**src/rtl/elastic_buffer_pkg.sv**
```systemverilog
// Shared helpers for the elastic buffer and its pointer counters.
package elastic_buffer_pkg;

  // Pointer width for an N-entry ring; never narrower than one bit.
  function automatic int unsigned ptr_width(input int unsigned n);
    return (n > 1) ? $clog2(n) : 1;
  endfunction

endpackage

```
**src/rtl/modn_counter.sv**
```systemverilog
// Wrapping modulo-N counter with enable, synchronous clear and async active-low reset.
module modn_counter
  import elastic_buffer_pkg::*;
#(
  parameter int unsigned MODULUS = 2,
  localparam int unsigned W = ptr_width(MODULUS)
) (
  input  logic         clk_i,
  input  logic         rst_n_i,
  input  logic         clr_i,
  input  logic         en_i,
  output logic [W-1:0] cnt_o
);

  logic [W-1:0] cnt_q, cnt_d;

  always_comb begin
    cnt_d = cnt_q;
    if (clr_i) begin
      cnt_d = '0;
    end else if (en_i) begin
      cnt_d = (cnt_q == W'(MODULUS - 1)) ? '0 : cnt_q + 1'b1;
    end
  end

  always_ff @(posedge clk_i or negedge rst_n_i) begin
    if (!rst_n_i) begin
      cnt_q <= '0;
    end else begin
      cnt_q <= cnt_d;
    end
  end

  assign cnt_o = cnt_q;

endmodule

```
**src/rtl/elastic_buffer.sv**
```systemverilog
// DEPTH-entry valid/ready elastic buffer; cuts ready timing, optional fall-through
// bypass when empty, synchronous flush and occupancy output.
module elastic_buffer
  import elastic_buffer_pkg::*;
#(
  parameter type         DATA_T       = logic,
  parameter int unsigned DEPTH        = 2,
  parameter bit          FALL_THROUGH = 1'b0,
  parameter bit          SKIP         = 1'b0,
  localparam int unsigned CntW        = $clog2(DEPTH + 1)
) (
  input  logic            clk_i,
  input  logic            rst_n_i,
  input  logic            flush_i,
  input  logic            valid_i,
  output logic            ready_o,
  input  DATA_T           data_i,
  output logic            valid_o,
  input  logic            ready_i,
  output DATA_T           data_o,
  output logic [CntW-1:0] count_o
);

  if (DEPTH < 1) begin : g_depth_chk
    $error("elastic_buffer: DEPTH must be >= 1");
  end

  if (SKIP) begin : g_skip
    assign valid_o = valid_i;
    assign ready_o = ready_i;
    assign data_o  = data_i;
    assign count_o = '0;
  end else begin : g_buf
    localparam int unsigned PtrW = ptr_width(DEPTH);

    DATA_T            mem_q [DEPTH];
    logic [PtrW-1:0]  head, tail;
    logic [CntW-1:0]  count_q, count_d;
    logic             empty, full, bypass_mode, bypass, push, pop;

    assign empty = (count_q == '0);
    assign full  = (count_q == CntW'(DEPTH));

    // Bypass only while empty so ordering against stored items is preserved.
    assign bypass_mode = FALL_THROUGH && empty;
    assign bypass      = bypass_mode && valid_i && ready_i && !flush_i;

    assign ready_o = !full && !flush_i;
    assign valid_o = bypass_mode ? (valid_i && !flush_i) : (!empty && !flush_i);
    assign data_o  = bypass_mode ? data_i : mem_q[head];

    assign push = valid_i && ready_o && !bypass;
    assign pop  = valid_o && ready_i && !bypass;

    always_comb begin
      count_d = count_q;
      if (flush_i) begin
        count_d = '0;
      end else if (push && !pop) begin
        count_d = count_q + 1'b1;
      end else if (pop && !push) begin
        count_d = count_q - 1'b1;
      end
    end

    always_ff @(posedge clk_i or negedge rst_n_i) begin
      if (!rst_n_i) begin
        count_q <= '0;
      end else begin
        count_q <= count_d;
      end
    end

    always_ff @(posedge clk_i or negedge rst_n_i) begin
      if (!rst_n_i) begin
        for (int i = 0; i < int'(DEPTH); i++) begin
          mem_q[i] <= '0;
        end
      end else if (push) begin
        mem_q[tail] <= data_i;
      end
    end

    modn_counter #(
      .MODULUS(DEPTH)
    ) u_head (
      .clk_i  (clk_i),
      .rst_n_i(rst_n_i),
      .clr_i  (flush_i),
      .en_i   (pop),
      .cnt_o  (head)
    );

    modn_counter #(
      .MODULUS(DEPTH)
    ) u_tail (
      .clk_i  (clk_i),
      .rst_n_i(rst_n_i),
      .clr_i  (flush_i),
      .en_i   (push),
      .cnt_o  (tail)
    );

    assign count_o = count_q;

    a_count_bound : assert property (@(posedge clk_i) disable iff (!rst_n_i)
      count_q <= CntW'(DEPTH));
    a_no_push_full : assert property (@(posedge clk_i) disable iff (!rst_n_i)
      !(push && full));
    a_no_pop_empty : assert property (@(posedge clk_i) disable iff (!rst_n_i)
      !(pop && empty));
  end

endmodule
```
**config.mk**
```make
export PLATFORM = asap7
export DESIGN_NAME = elastic_buffer
export DESIGN_NICKNAME = d
export VERILOG_FILES = /design/src/rtl/elastic_buffer_pkg.sv /design/src/rtl/modn_counter.sv /design/src/rtl/elastic_buffer.sv
export SDC_FILE = /design/constraint.sdc
export NUM_CORES = 1
export LEC_CHECK = 0
export BUFFER_PORTS_ARGS = -buffer_cell BUFx3_ASAP7_75t_R
export CAP_MARGIN = 20
export CELL_PAD_IN_SITES_DETAIL_PLACEMENT = 0
export CELL_PAD_IN_SITES_GLOBAL_PLACEMENT = 1
export CORE_AREA = 1 1 5.1 5.3
export CORNER = TC
export DETAILED_ROUTE_END_ITERATION = 6
export DIE_AREA = 0 0 6.1 6.3
export PLACE_DENSITY_LB_ADDON = 0.1
export SYNTH_ARGS = -nofsm -noshare
export SYNTH_HDL_FRONTEND = slang
export SYNTH_SLANG_ARGS = --single-unit
```
**constraint.sdc**
```tcl
# times in ps, capacitances in fF
create_clock -name clk_i -period 525 [get_ports clk_i]
set_input_delay 52.5 -clock clk_i [delete_from_list [all_inputs] [get_ports clk_i]]
set_output_delay 52.5 -clock clk_i [all_outputs]
set_load 1 [all_outputs]
```
**asap7_excerpts/config.mk**
```make
# From asap7/config.mk (excerpt)
# A value set with ?= is a default, which the design's own settings replace.
export DONT_USE_CELLS          = *x1p*_ASAP7* *xp*_ASAP7*
export DONT_USE_CELLS          += SDF* ICG*
export IO_PLACER_H             ?= M4
export IO_PLACER_V             ?= M5
export PLACE_DENSITY ?= 0.60
export MIN_ROUTING_LAYER       ?= M2
export MIN_CLK_ROUTING_LAYER   ?= M4
export MAX_ROUTING_LAYER       ?= M7
```
**asap7_excerpts/tech.lef**
```lef
# From asap7/lef/asap7_tech_1x_201209.lef (excerpt)
LAYER M1
  TYPE ROUTING ;
  DIRECTION VERTICAL ;
  PITCH 0.036 ;
  WIDTH 0.018 ;
END M1
LAYER M2
  TYPE ROUTING ;
  DIRECTION HORIZONTAL ;
  WIDTH 0.018 ;
  PITCH 0.045 0.036 ;
END M2
LAYER M3
  TYPE ROUTING ;
  DIRECTION VERTICAL ;
  PITCH 0.036 ;
  WIDTH 0.018 ;
END M3
LAYER M4
  TYPE ROUTING ;
  DIRECTION HORIZONTAL ;
  PITCH 0.048 ;
  WIDTH 0.024 ;
END M4
LAYER M5
  TYPE ROUTING ;
  DIRECTION VERTICAL ;
  PITCH 0.048 ;
  WIDTH 0.024 ;
END M5
LAYER M6
  TYPE ROUTING ;
  DIRECTION HORIZONTAL ;
  PITCH 0.064 ;
  WIDTH 0.032 ;
END M6
LAYER M7
  TYPE ROUTING ;
  DIRECTION VERTICAL ;
  PITCH 0.064 ;
  WIDTH 0.032 ;
  TYPE ROUTING ;
  DIRECTION VERTICAL ;
END M7
# From asap7/lef/asap7sc7p5t_28_R_1x_220121a.lef (excerpt)
SITE asap7sc7p5t
  CLASS CORE ;
  SIZE 0.054 BY 0.270 ;
END asap7sc7p5t
```
**asap7_excerpts/setRC.tcl**
```tcl
# From asap7/setRC.tcl (excerpt)
# Resistance in kohm and capacitance in fF, per um of wire. Final timing uses extracted values instead.
set_layer_rc -layer M2 -resistance 4.62311E-02 -capacitance 1.84542E-01
set_layer_rc -layer M3 -resistance 3.63251E-02 -capacitance 1.53955E-01
set_layer_rc -layer M4 -resistance 2.03083E-02 -capacitance 1.89434E-01
set_layer_rc -layer M5 -resistance 1.93005E-02 -capacitance 1.71593E-01
set_layer_rc -layer M6 -resistance 1.18619E-02 -capacitance 1.76146E-01
set_layer_rc -layer M7 -resistance 1.25311E-02 -capacitance 1.47030E-01
set_wire_rc -signal -resistance 3.23151E-02 -capacitance 1.73323E-01
set_wire_rc -clock -resistance 5.13971E-02 -capacitance 1.44549E-01
```
**asap7_excerpts/cells.lib**
```liberty
/* Parts of the Liberty data used for synthesis and timing (excerpt, values as in the source).
   Cells: for some kinds of gate, the type with the most instances after synthesis (run 1). It also
   covers part of the worst setup path after layout (run 1). Delay tables are given for some arcs of
   that path, cut to the rows and columns near its slews and loads. Units and nominal conditions,
   the same in each file, are given once. Other cells, attributes and tables are omitted. */
/* asap7/lib/NLDM/asap7sc7p5t_INVBUF_RVT_TT_nldm_220122.lib.gz */
library (asap7sc7p5t_INVBUF_RVT_TT_nldm_211120) {
  delay_model : table_lookup;
  capacitive_load_unit (1,ff);
  leakage_power_unit : "1pW";
  time_unit : "1ps";
  voltage_unit : "1V";
  nom_temperature : 25;
  nom_voltage : 0.7;
  operating_conditions (PVT_0P7V_25C) {
    process : 1;
    temperature : 25;
    voltage : 0.7;
  }
  lu_table_template (delay_template_7x7_x1) {
    variable_1 : input_net_transition;
    variable_2 : total_output_net_capacitance;
  }
  cell (BUFx3_ASAP7_75t_R) {
    area : 0.08748;
    pin (Y) {
      direction : output;
      function : "A";
      timing () {
        related_pin : "A";
        timing_sense : positive_unate;
        timing_type : combinational;
        cell_rise (delay_template_7x7_x1) {
          index_1 ("5, 10");
          index_2 ("1.44, 2.88");
          values ( \
            "15.3359, 17.743", \
            "17.108, 19.5031" \
          );
        }
      }
    }
    pin (A) {
      direction : input;
      capacitance : 0.62959;
    }
  }
  cell (INVx1_ASAP7_75t_R) {
    area : 0.04374;
    leakage_power () {
      value : 51.1588;
    }
    pin (Y) {
      direction : output;
      function : "!A";
    }
    pin (A) {
      direction : input;
      capacitance : 0.619928;
    }
  }
}
/* asap7/lib/NLDM/asap7sc7p5t_OA_RVT_TT_nldm_211120.lib.gz */
library (asap7sc7p5t_OA_RVT_TT_nldm_211120) {
  cell (OA21x2_ASAP7_75t_R) {
    area : 0.10206;
    leakage_power () {
      value : 177.822;
    }
    pin (Y) {
      direction : output;
      function : "(A1 * B) + (A2 * B)";
    }
    pin (A1) {
      direction : input;
      capacitance : 0.554684;
    }
    pin (A2) {
      direction : input;
      capacitance : 0.584891;
    }
    pin (B) {
      direction : input;
      capacitance : 0.572654;
    }
  }
}
/* asap7/lib/NLDM/asap7sc7p5t_SEQ_RVT_TT_nldm_220123.lib */
library (asap7sc7p5t_SEQ_RVT_TT_nldm_220123) {
  lu_table_template (delay_template_7x7) {
    variable_1 : input_net_transition;
    variable_2 : total_output_net_capacitance;
  }
  cell (DFFASRHQNx1_ASAP7_75t_R) {
    area : 0.37908;
    leakage_power () {
      value : 288.555;
    }
    pin (QN) {
      direction : output;
      function : "IQN";
      timing () {
        related_pin : "CLK";
        timing_sense : non_unate;
        timing_type : rising_edge;
        cell_fall (delay_template_7x7) {
          index_1 ("5, 10, 20, 40");
          index_2 ("2.88, 5.76");
          values ( \
            "67.2161, 80.6453", \
            "68.9454, 82.3745", \
            "72.3062, 85.7377", \
            "77.9739, 91.4094" \
          );
        }
      }
    }
    pin (CLK) {
      direction : input;
      capacitance : 0.462899;
    }
    pin (D) {
      direction : input;
      capacitance : 0.561679;
    }
    pin (RESETN) {
      direction : input;
      capacitance : 0.73979;
    }
    pin (SETN) {
      direction : input;
      capacitance : 1.07945;
    }
    ff (IQN,IQNN) {
      clear : "!SETN";
      clocked_on : "CLK";
      next_state : "!D";
      preset : "!RESETN";
    }
  }
}
/* asap7/lib/NLDM/asap7sc7p5t_SIMPLE_RVT_TT_nldm_211120.lib.gz */
library (asap7sc7p5t_SIMPLE_RVT_TT_nldm_211120) {
  lu_table_template (delay_template_7x7_x1) {
    variable_1 : input_net_transition;
    variable_2 : total_output_net_capacitance;
  }
  cell (AND2x2_ASAP7_75t_R) {
    area : 0.08748;
    leakage_power () {
      value : 149.786;
    }
    pin (Y) {
      direction : output;
      function : "(A * B)";
      timing () {
        related_pin : "B";
        timing_sense : positive_unate;
        timing_type : combinational;
        cell_rise (delay_template_7x7_x1) {
          index_1 ("10, 20, 40, 80");
          index_2 ("1.44, 2.88, 5.76");
          values ( \
            "21.042, 24.6474, 30.9179", \
            "24.0901, 27.6689, 33.958", \
            "29.1856, 32.8519, 39.2134", \
            "35.9253, 39.6315, 46.0417" \
          );
        }
      }
    }
    pin (A) {
      direction : input;
      capacitance : 0.483326;
    }
    pin (B) {
      direction : input;
      capacitance : 0.526322;
    }
  }
  cell (NAND2x1_ASAP7_75t_R) {
    area : 0.08748;
    leakage_power () {
      value : 91.2355;
    }
    pin (Y) {
      direction : output;
      function : "(!A) + (!B)";
      timing () {
        related_pin : "A";
        timing_sense : negative_unate;
        timing_type : combinational;
        cell_rise (delay_template_7x7_x1) {
          index_1 ("20, 40, 80");
          index_2 ("1.44, 2.88");
          values ( \
            "18.7545, 24.5881", \
            "25.3203, 32.1452", \
            "34.8475, 43.9521" \
          );
        }
      }
    }
    pin (A) {
      direction : input;
      capacitance : 0.990183;
    }
    pin (B) {
      direction : input;
      capacitance : 0.990331;
    }
  }
}
```
The excerpt's cells in the synthesized netlist (run 1)
cells by type
  library cell                   count  area (µm²)
  DFFASRHQNx1                    6      2.274
  NAND2x1                        6      0.525
  INVx1                          5      0.219
  OA21x2                         4      0.408
  AND2x2                         2      0.175
  types not in the excerpt (13)  19     1.822
  total                          42     5.424

Worst setup path after layout (run 1), arc by arc
Extracted parasitics: loads include the wires, and delays are computed at the effective capacitance, not at the whole load.

start of the path
  path type = register to output
  clock arrival at the launching flip-flop = 34.9 ps

arc by arc
  library cell  timing arc  transitions   wire delay to the input (ps)  input slew (ps)  fanout  load (fF)  cell delay (ps)  output arrival (ps)
  DFFASRHQNx1   CLK -> QN   rise -> fall  0.0                           11.5             5       5.44       81.0             115.9
  NAND2x1       A -> Y      fall -> rise  0.7                           56.6             2       1.75       30.9             147.5
  AND2x2        B -> Y      rise -> rise  0.1                           32.4             1       0.67       25.3             172.9
  BUFx3         A -> Y      rise -> rise  0.0                           9.0              1       1.12       16.2             189.1

end of the path
  data arrival time = 189.2 ps
  required time = 472.5 ps
  setup slack = 283.3 ps

==> results of run 1 <==
==> per-layer routing <==
metal | routed length [um] | GRT usage, %
M2 | 30 | 6.08
M3 | 38 | 4.80
M4 | 9 | 3.33
M5 | 4 | 0.979
M6 | 0 | 0
M7 | 0 | 0
==> stage by stage <==
step	instance area, um2	power (uW)
after floorplan	5.64	21.7
after global placement	7.39	25.7
after detailed placement	7.39	25.6
after CTS	7.61	35.9
after global routing	7.61	37.1
final	7.61	35.5
==> power by group through the flow <==
stage	sequential, uW	combinational, uW	clock (uW)
after floorplan	14.1	7.65	0
after global placement	14.2	11.5	0
after detailed placement	14.3	11.4	0
after CTS	14.1	11.4	10.4
after global routing	14.2	11.8	11.0
final	14.0	11.3	10.2
==> worst register-to-register path, stage delays in order (launching register included) <==
cell and delay, ps:
DFFASRHQNx1 80, INVx4 16, OA211x2 41, NAND2x1 24, AO21x2 27
==> area by class of cell <==
class	instances	share of cell area, %
multi-input combinational	27	35.2
sequential	6	29.9
timing repair buffer	10	11.5
tap	30	11.5
inverter	8	5.56
tie	6	3.45
clock buffer	3	2.87
==> path summary, 6_finish.rpt <==
check	end	cells after the start	startpoint
setup / recovery	ready_o	3	count_o[0]
hold / removal	g_buf.u_head.cnt_o	1	rst_n_i
setup reg to reg	g_buf.mem_q[1]	4	count_o[0]
hold reg to reg	g_buf.mem_q[0]	2	g_buf.mem_q[0]
max in group asynchronous	count_o[1]	1	rst_n_i
min in group clk_i	count_o[0]	2	flush_i
==> layout by cell type (no fill, tap or decap) <==
cell type    Yosys  layout
AND2x2           2       2
AND3x1           2       2
AO21x1           2       2
AO21x2           1       1
AOI21x1          1       1
BUFx2            0       3
BUFx3            0      10
DFFASRHQNx1      6       6
INVx1            5       5
INVx2            2       2
INVx4            1       1
NAND2x1          6       6
NAND2x2          1       1
NOR2x1           1       1
OA211x2          3       3
OA21x2           4       4
OR2x2            1       1
OR3x1            2       2
TIEHIx1          1       6
XOR2x2           1       1
==> state kept, by name (all words and copies together) (netlist names) <==
| name | cells |
|---|---|
| g_buf.u_head.cnt_o | 1 |
| g_buf.mem_q | 2 |
| count_o | 2 |
| g_buf.u_tail.cnt_o | 1 |
==> kinds of logic after synthesis <==
| kind of cell | Yosys count | synth area share (%) |
|---|---|---|
| and+or+nand+nor | 15 | 25.3 |
| AOI/OAI and AO/OA | 11 | 21.2 |
| buffers and inverters | 8 | 7.80 |
| DFF | 6 | 41.9 |
| xor gates and xnor gates | 1 | 2.96 |
| other | 1 | 0.806 |
==> results by stage, run 1 <==
Outcome:
- The flow ran to the end, and the final reports show no timing, DRC or antenna violations.

Timing:
- Hold is met by 7.93 ps.
- Measured against its own limit, the worst slew margin works out to between 80% and 90%.
- The smallest clock period supported by the final layout is computed as 242 ps.
- The post-route setup TNS is 0 ps.
- The count of final hold-check violations is 0.
- The largest clock skew in the final design is approximately 1.2 ps.
- Setup repair after global routing left no endpoint under its margin.
- Setup slack on the critical path of the routed design comes to 283 ps.
- The fmax is about 4.1 GHz.
- The number of setup violations in the final report is 0.
- Dividing the final minimum period by the clock period gives 46.0%.
- The final max-slew violation count came to 0.
- At the pin with the least slew margin, the transition time is 62.9 ps.

Cells and area:
- The finished layout holds 90 standard cells, fillers aside.
- The filler cells instantiated in the layout total slightly below 100.
- The diode insertion count for antenna repair is 0.
- The register area is 2.27 um2.
- The fraction of layout instances using a drive strength above 1 is 48.3%.
- The area growth from synthesis to layout is 40.3%.
- The utilization after layout is 46.4%.
- The net count of the finished layout is 68.
- In the final layout, the multi-input gates occupy 2.68 um2.

Worst setup path:
- The worst setup path is captured at a primary output.
- The peak fanout along the critical path is 5.
- Traced cell by cell, the critical path runs through NAND2x1 -> AND2x2 -> BUFx3.
- The cell class contributing the biggest share of worst-path delay is flip-flops.
- The maximum single-stage delay on the critical path is 81 ps.
- The sum of buffers and inverters on the critical path is 1.
- The cell with the largest stage delay on the worst path is DFFASRHQNx1.
- The critical path in this run is classified as flop to primary output.
- The critical path arrival is about 190 ps.
- STA classifies the critical path startpoint as a flop.
- The setup slack of the most critical reg-to-reg path is 320 ps.
- Data on the critical path is required at its endpoint by 473 ps.

Yosys:
- Counting flops and latches in the post-synthesis netlist gives 6.
- By area the synthesized netlist is led by DFFASRHQNx1, NAND2x1, OA21x2, OA211x2, INVx1.
- The most used flip-flop cell after synthesis is DFFASRHQNx1.
- Summed over all instances, the cell type with the most area after synthesis is DFFASRHQNx1.
- For this run, the number of Yosys warnings is 1.
- The cell count after synthesis came out at 42.
- The average size of a mapped cell is 0.129 um2.
- The proportion of synthesized flip-flops having asynchronous set or reset is 100%.
- The synthesized netlist occupies a cell area of between 5 and 6 um2.
- Synthesis instantiated 18 different standard cells from the library.
- Sequential cells were found to cover a little over two fifths of the synthesized design area.
- The fraction of synthesized cell area taken by the top area cell type is 41.9%.
- By count the netlist is led by DFFASRHQNx1, NAND2x1, INVx1.

Detailed routing:
- The routed wire length per instance is 0.911 um.
- The count of nets left with antenna violations once routing finished came out at 0.
- The number of detailed-routing iterations run before antenna repair is 2.
- The residual DRC count is 0.
- After detailed routing, the number of vias per cell comes to around 4.5.
- For this block, the via count after detailed routing is 401.
- The wire length reported by the detailed router is 82 um.
- After the first detailed-routing iteration, the DRC count stood at 8.

Run:
- Across the run, the number of max-cap violations was 0.

Floorplan:
- The number of primary I/O pins is 11.
- The die outline width is 6.10 um.
- From bottom edge to top edge, the die measures 6.30 um.
- The overall die area is 38.4 um2.
- Row generation in the floorplan step produced 15 rows.
- After floorplanning, the core was sized to cover 16.4 um2.
- The starting density of the core is 33.1%.

Place:
- The half-perimeter wire length of the detailed placement result is approximately 71 um.
- During placement, the flow inserted port buffers numbering 10.
- In this run, placement finished with an instance count of 87.
- Routability-driven placement finished with a final weighted congestion of approximately 0.50.
- The post-place setup slack is between 300 and 400 ps.

Hold path:
- The classification of the worst-slack hold path is input pin to async pin.

GRT:
- Global routing consumed, over all layers together, 3.00% of the routing resources.
- The via count of the first global-routing pass is 364.
- The pin count of the biggest net entering global routing is 7.
- After global routing the overflow that remains totals 0.
- The first global-routing pass estimated 144 um of wire.

Clock tree:
- The number of setup buffers added after CTS is 0.
- The clock transition at the register clock pins on the worst setup and hold paths after CTS is 12 ps.
- The total clock sinks is 6.
- For the worst-skew pair, the clock arrives at the later sink with an insertion delay of 35 ps.
- In this run, post-CTS repair resized a total of 0 instances.
- The clock tree from TritonCTS is built.
- The maximum number of buffers from clock root to sink is 2.
- Buffers inserted to repair hold after CTS numbered 0.
- The clock tree root buffer cell is BUFx2.
- The number of clock buffers added by TritonCTS is 3.
- The number of levels in the clock H-tree is 1.

Power:
- The switching share of power is 30.6%.
- The power share of the clock group is roughly 29%.
- The proportion of power drawn by combinational gates is 31.7%.
- The net load switching power is 10.9 uW.
- IR analysis of the VDD net gives a maximum drop of 1.10 mV.
- Power spread over the standard cell area amounts to ~4700 nW/um2.
- The static power due to leakage is 0.00520 uW.
- The internal power of the cells totals 24.6 uW.
- The part of the power in registers is 39.6%.
No activity file was read; power rests on OpenSTA's default activity.
==> inputs of run 2 (changes only) <==
clock period = 206 ps   (was 525 ps; I/O delays follow)
==> run 2 against run 1 <==
  * The run now ends with negative setup slack unresolved
  * Critical path type unchanged
  * First-iteration DRC count decreased by 63%
  * Routed wire length increased by 18%
  * Worst hold slack improved by 0.12 ps
  * Combinational power increased to 3.1 times the previous value
  * Final cell count increased by 11%
  * Largest cell class unchanged
  * Final area increased by 13%
  * Register-to-register slack got worse by 320 ps
  * Worst setup slack got worse by 290 ps
==> results by stage, run 2 (same netlist as run 1, synthesis figures left out) <==
Place:
- The total instance count after detailed placement is 90.
- The count of port buffers added during placement is 10.
- Summed over all nets, the half-perimeter wirelength after detailed placement is about 74 um.
- Routability-driven placement finished with a final weighted congestion of 0.495.

Timing:
- The post-route worst setup slack is -4.50 ps.
- The routed design could run at a clock period as short as between 200 and 250 ps.
- The worst hold slack after final layout is just over 8 ps.
- The share of the cycle needed by the critical path after routing is 102%.
- Headroom to the max-slew limit came out at 84.7%.
- The final max-slew violation count was 0.
- Setup violations remaining at the end of the flow were counted as 4.
- The fmax is 4.75 GHz.
- The largest clock skew in the final design is 1.88 ps.
- The transition time at the pin with the least slew margin is between 40 and 50 ps.
- Setup repair after global routing could not meet its margin everywhere.
- For the final routed database, the setup TNS stands at -6.93 ps.
- The count of final hold-check violations was 0.

Cells and area:
- The utilization after layout is 52.3%.
- The final net count is 78.
- The diode insertion count for antenna repair is 0.
- The top cell types in the final layout, fill and taps aside, are BUFx3, BUFx2, DFFASRHQNx1, TIEHIx1.
- Leaving out fill and tap cells, the most frequent cell in the layout is BUFx3.
- The final standard cell count with taps included and fillers excluded is 100.
- The area added between synthesis and finish is 58.1%.
- The fraction of layout instances using a drive strength above 1 is 57.1%.

Detailed routing:
- The number of DRC markers after the initial detailed-route iteration is 3.
- The routed layout has about 450 vias.
- The total M3 wirelength after detailed routing is 45 um.
- The number of vias per cell after detailed routing is between 4 and 5.
- The number of antenna-violating nets in the routed design is 0.
- The wire length reported by the detailed router is 97 um.
- The first TritonRoute pass finished after 2 iterations.
- The detailed router put a total of 34 um of wire on M2.
- Dividing the detail-routed wire length by the instance count gives between 0.9 and 1 um.
- For this run, design rule violations remaining after detail routing come to 0.
- The length of routed M4 wiring is between 10 and 15 um.

Worst setup path:
- At the worst endpoint, the arrival time is 190 ps.
- In this run the worst path has a maximum fanout of 3.
- The endpoint identified for the worst register-to-register timing path is g_buf.u_tail.cnt_o.
- The element type at the critical path start is a flop.
- The worst reg2reg path startpoint is count_o[0].
- Counting cells, the worst reg-to-reg path comes to 5.
- STA puts the critical path data required time at 185 ps.
- The type of element capturing the critical path is a primary output.
- The category of the critical setup timing path is flop to primary output.
- The setup check on the worst reg-to-reg path leaves a slack of -0.2 ps.

Power:
- The maximum vdd drop is 3.30 mV.
- The internal power is ~67 uW.
- In this run switching power makes up 31.3% of total power.
- The part of the power in registers is a little over a third.
- Power spread over the standard cell area amounts to 11,400 nW/um2.
- The power share of the clock group is 27.9%.
- For this design the static power due to leakage is 0.00670 uW.
- The net load switching power is 30.6 uW.
- In this run, the combinational gates consume roughly 36% of the power.

Clock tree:
- Clock latency on the worst-skew pair, taken at its later pin, is 36 ps.
- In this run the number of H-tree levels came out at 1.
- The total clock sinks is 6.
- The clock passes through at most 2 buffers.
- Counting the buffers created by CTS gives 3.
- The clock transition at the register clock pins on the worst setup and hold paths after CTS is 13 ps.
- Clock tree synthesis selected as its root buffer the cell BUFx2.
- TritonCTS built the clock tree.

Floorplan:
- The die covers between 30 and 40 um2.
- The floorplan step set the die width to 6.10 um.
- Row generation in the floorplan step produced 15 rows.
- The number of primary I/O pins is 11.
- Once the floorplan was initialized, standard cells occupied 33.1% of the core.
- The height of the die is 6.30 um.
- The core region is 16.4 um2.

GRT:
- Global routing consumed, over all layers together, 3.56% of the routing resources.
- The via count of the first global-routing pass is 441.
- The pin count of the biggest net entering global routing is 7.
- The remaining global-route overflow is 0.
- The first global-routing pass estimated 167 um of wire.

Outcome:
- The flow ran to the end, but the final reports show violations.
- The checks that failed: negative setup slack.

Run:
- The number of max-cap violations is 0.

Hold path:
- In this run the worst hold path is classified as input pin to async pin.
run 2: cell count changes in the layout (fill, tap and decap cells not counted):
cell,delta
BUFx3,+6
BUFx2,+3
BUFx6f,+1
INVx2,-1
INVx3,+1
NAND2x1,-1
NAND2x2,+1
run 2: metrics by stage:
stage | total power (uW) | setup slack [ps] | instance area [um2]
detailed placement | 67.0 | 11.7 | 7.65
global route | 102 | -9.12 | 8.57
CTS | 97.3 | -4.31 | 8.43
global placement | 67.2 | 12.8 | 7.65
floorplan | 55.3 | 7.24 | 5.64
finish | 97.7 | -4.50 | 8.57
run 2: how the worst max path moves through the flow:
stage               start                  to  slack, ps  cells past startpoint
2_1_floorplan  count_o[0]  g_buf.u_tail.cnt_o          7                      4
3_5_place_dp   count_o[0]  g_buf.u_tail.cnt_o         12                      4
5_1_grt        count_o[0]             valid_o         -9                      5
6_report       count_o[0]             valid_o         -4                      5
3_3_place_gp   count_o[0]  g_buf.u_tail.cnt_o         13                      4
4_1_cts        count_o[0]             valid_o         -4                      5
run 2: repair_timing:
action | in CTS | in global routing
hold buffers | 3 | 0
setup buffers | 3 | 1
pin swaps | 2 | 0
endpoints found under the setup margin | 1 | 4
gates resized for setup | 3 | 1
hold endpoints to repair | 7 | 0
run 2: power groups by stage:
stage	clock, uW	combinational, uW	sequential (uW)
2_1_floorplan	0	19.5	35.8
3_3_place_gp	0	31.3	35.9
3_5_place_dp	0	31.1	35.9
4_1_cts	27.7	34.8	34.8
5_1_grt	29.3	37.3	35.3
6_report	27.2	35.5	35.0
run 2: per-layer routing:
metal	part of all wire (%)	global-route usage, %
M7	0	0
M6	0	0
M5	5.2	1.85
M4	11	3.44
M3	46	6.18
M2	35	6.40
run 2: worst max-delay path: stages (launching register included):
cell and delay (ps):
DFFASRHQNx1 63, BUFx3 27, INVx4 7, BUFx6f 16, OA21x2 22, BUFx3 17
run 2: layout make-up:
type	instances	area (um2)
repair buffers	20	1.76
multi-input cells	27	2.74
flip-flops and latches	6	2.27
tie cells	6	0.262
fillers	105	7.83
inverters	8	0.437
well taps	30	0.875
clock buffers	3	0.219
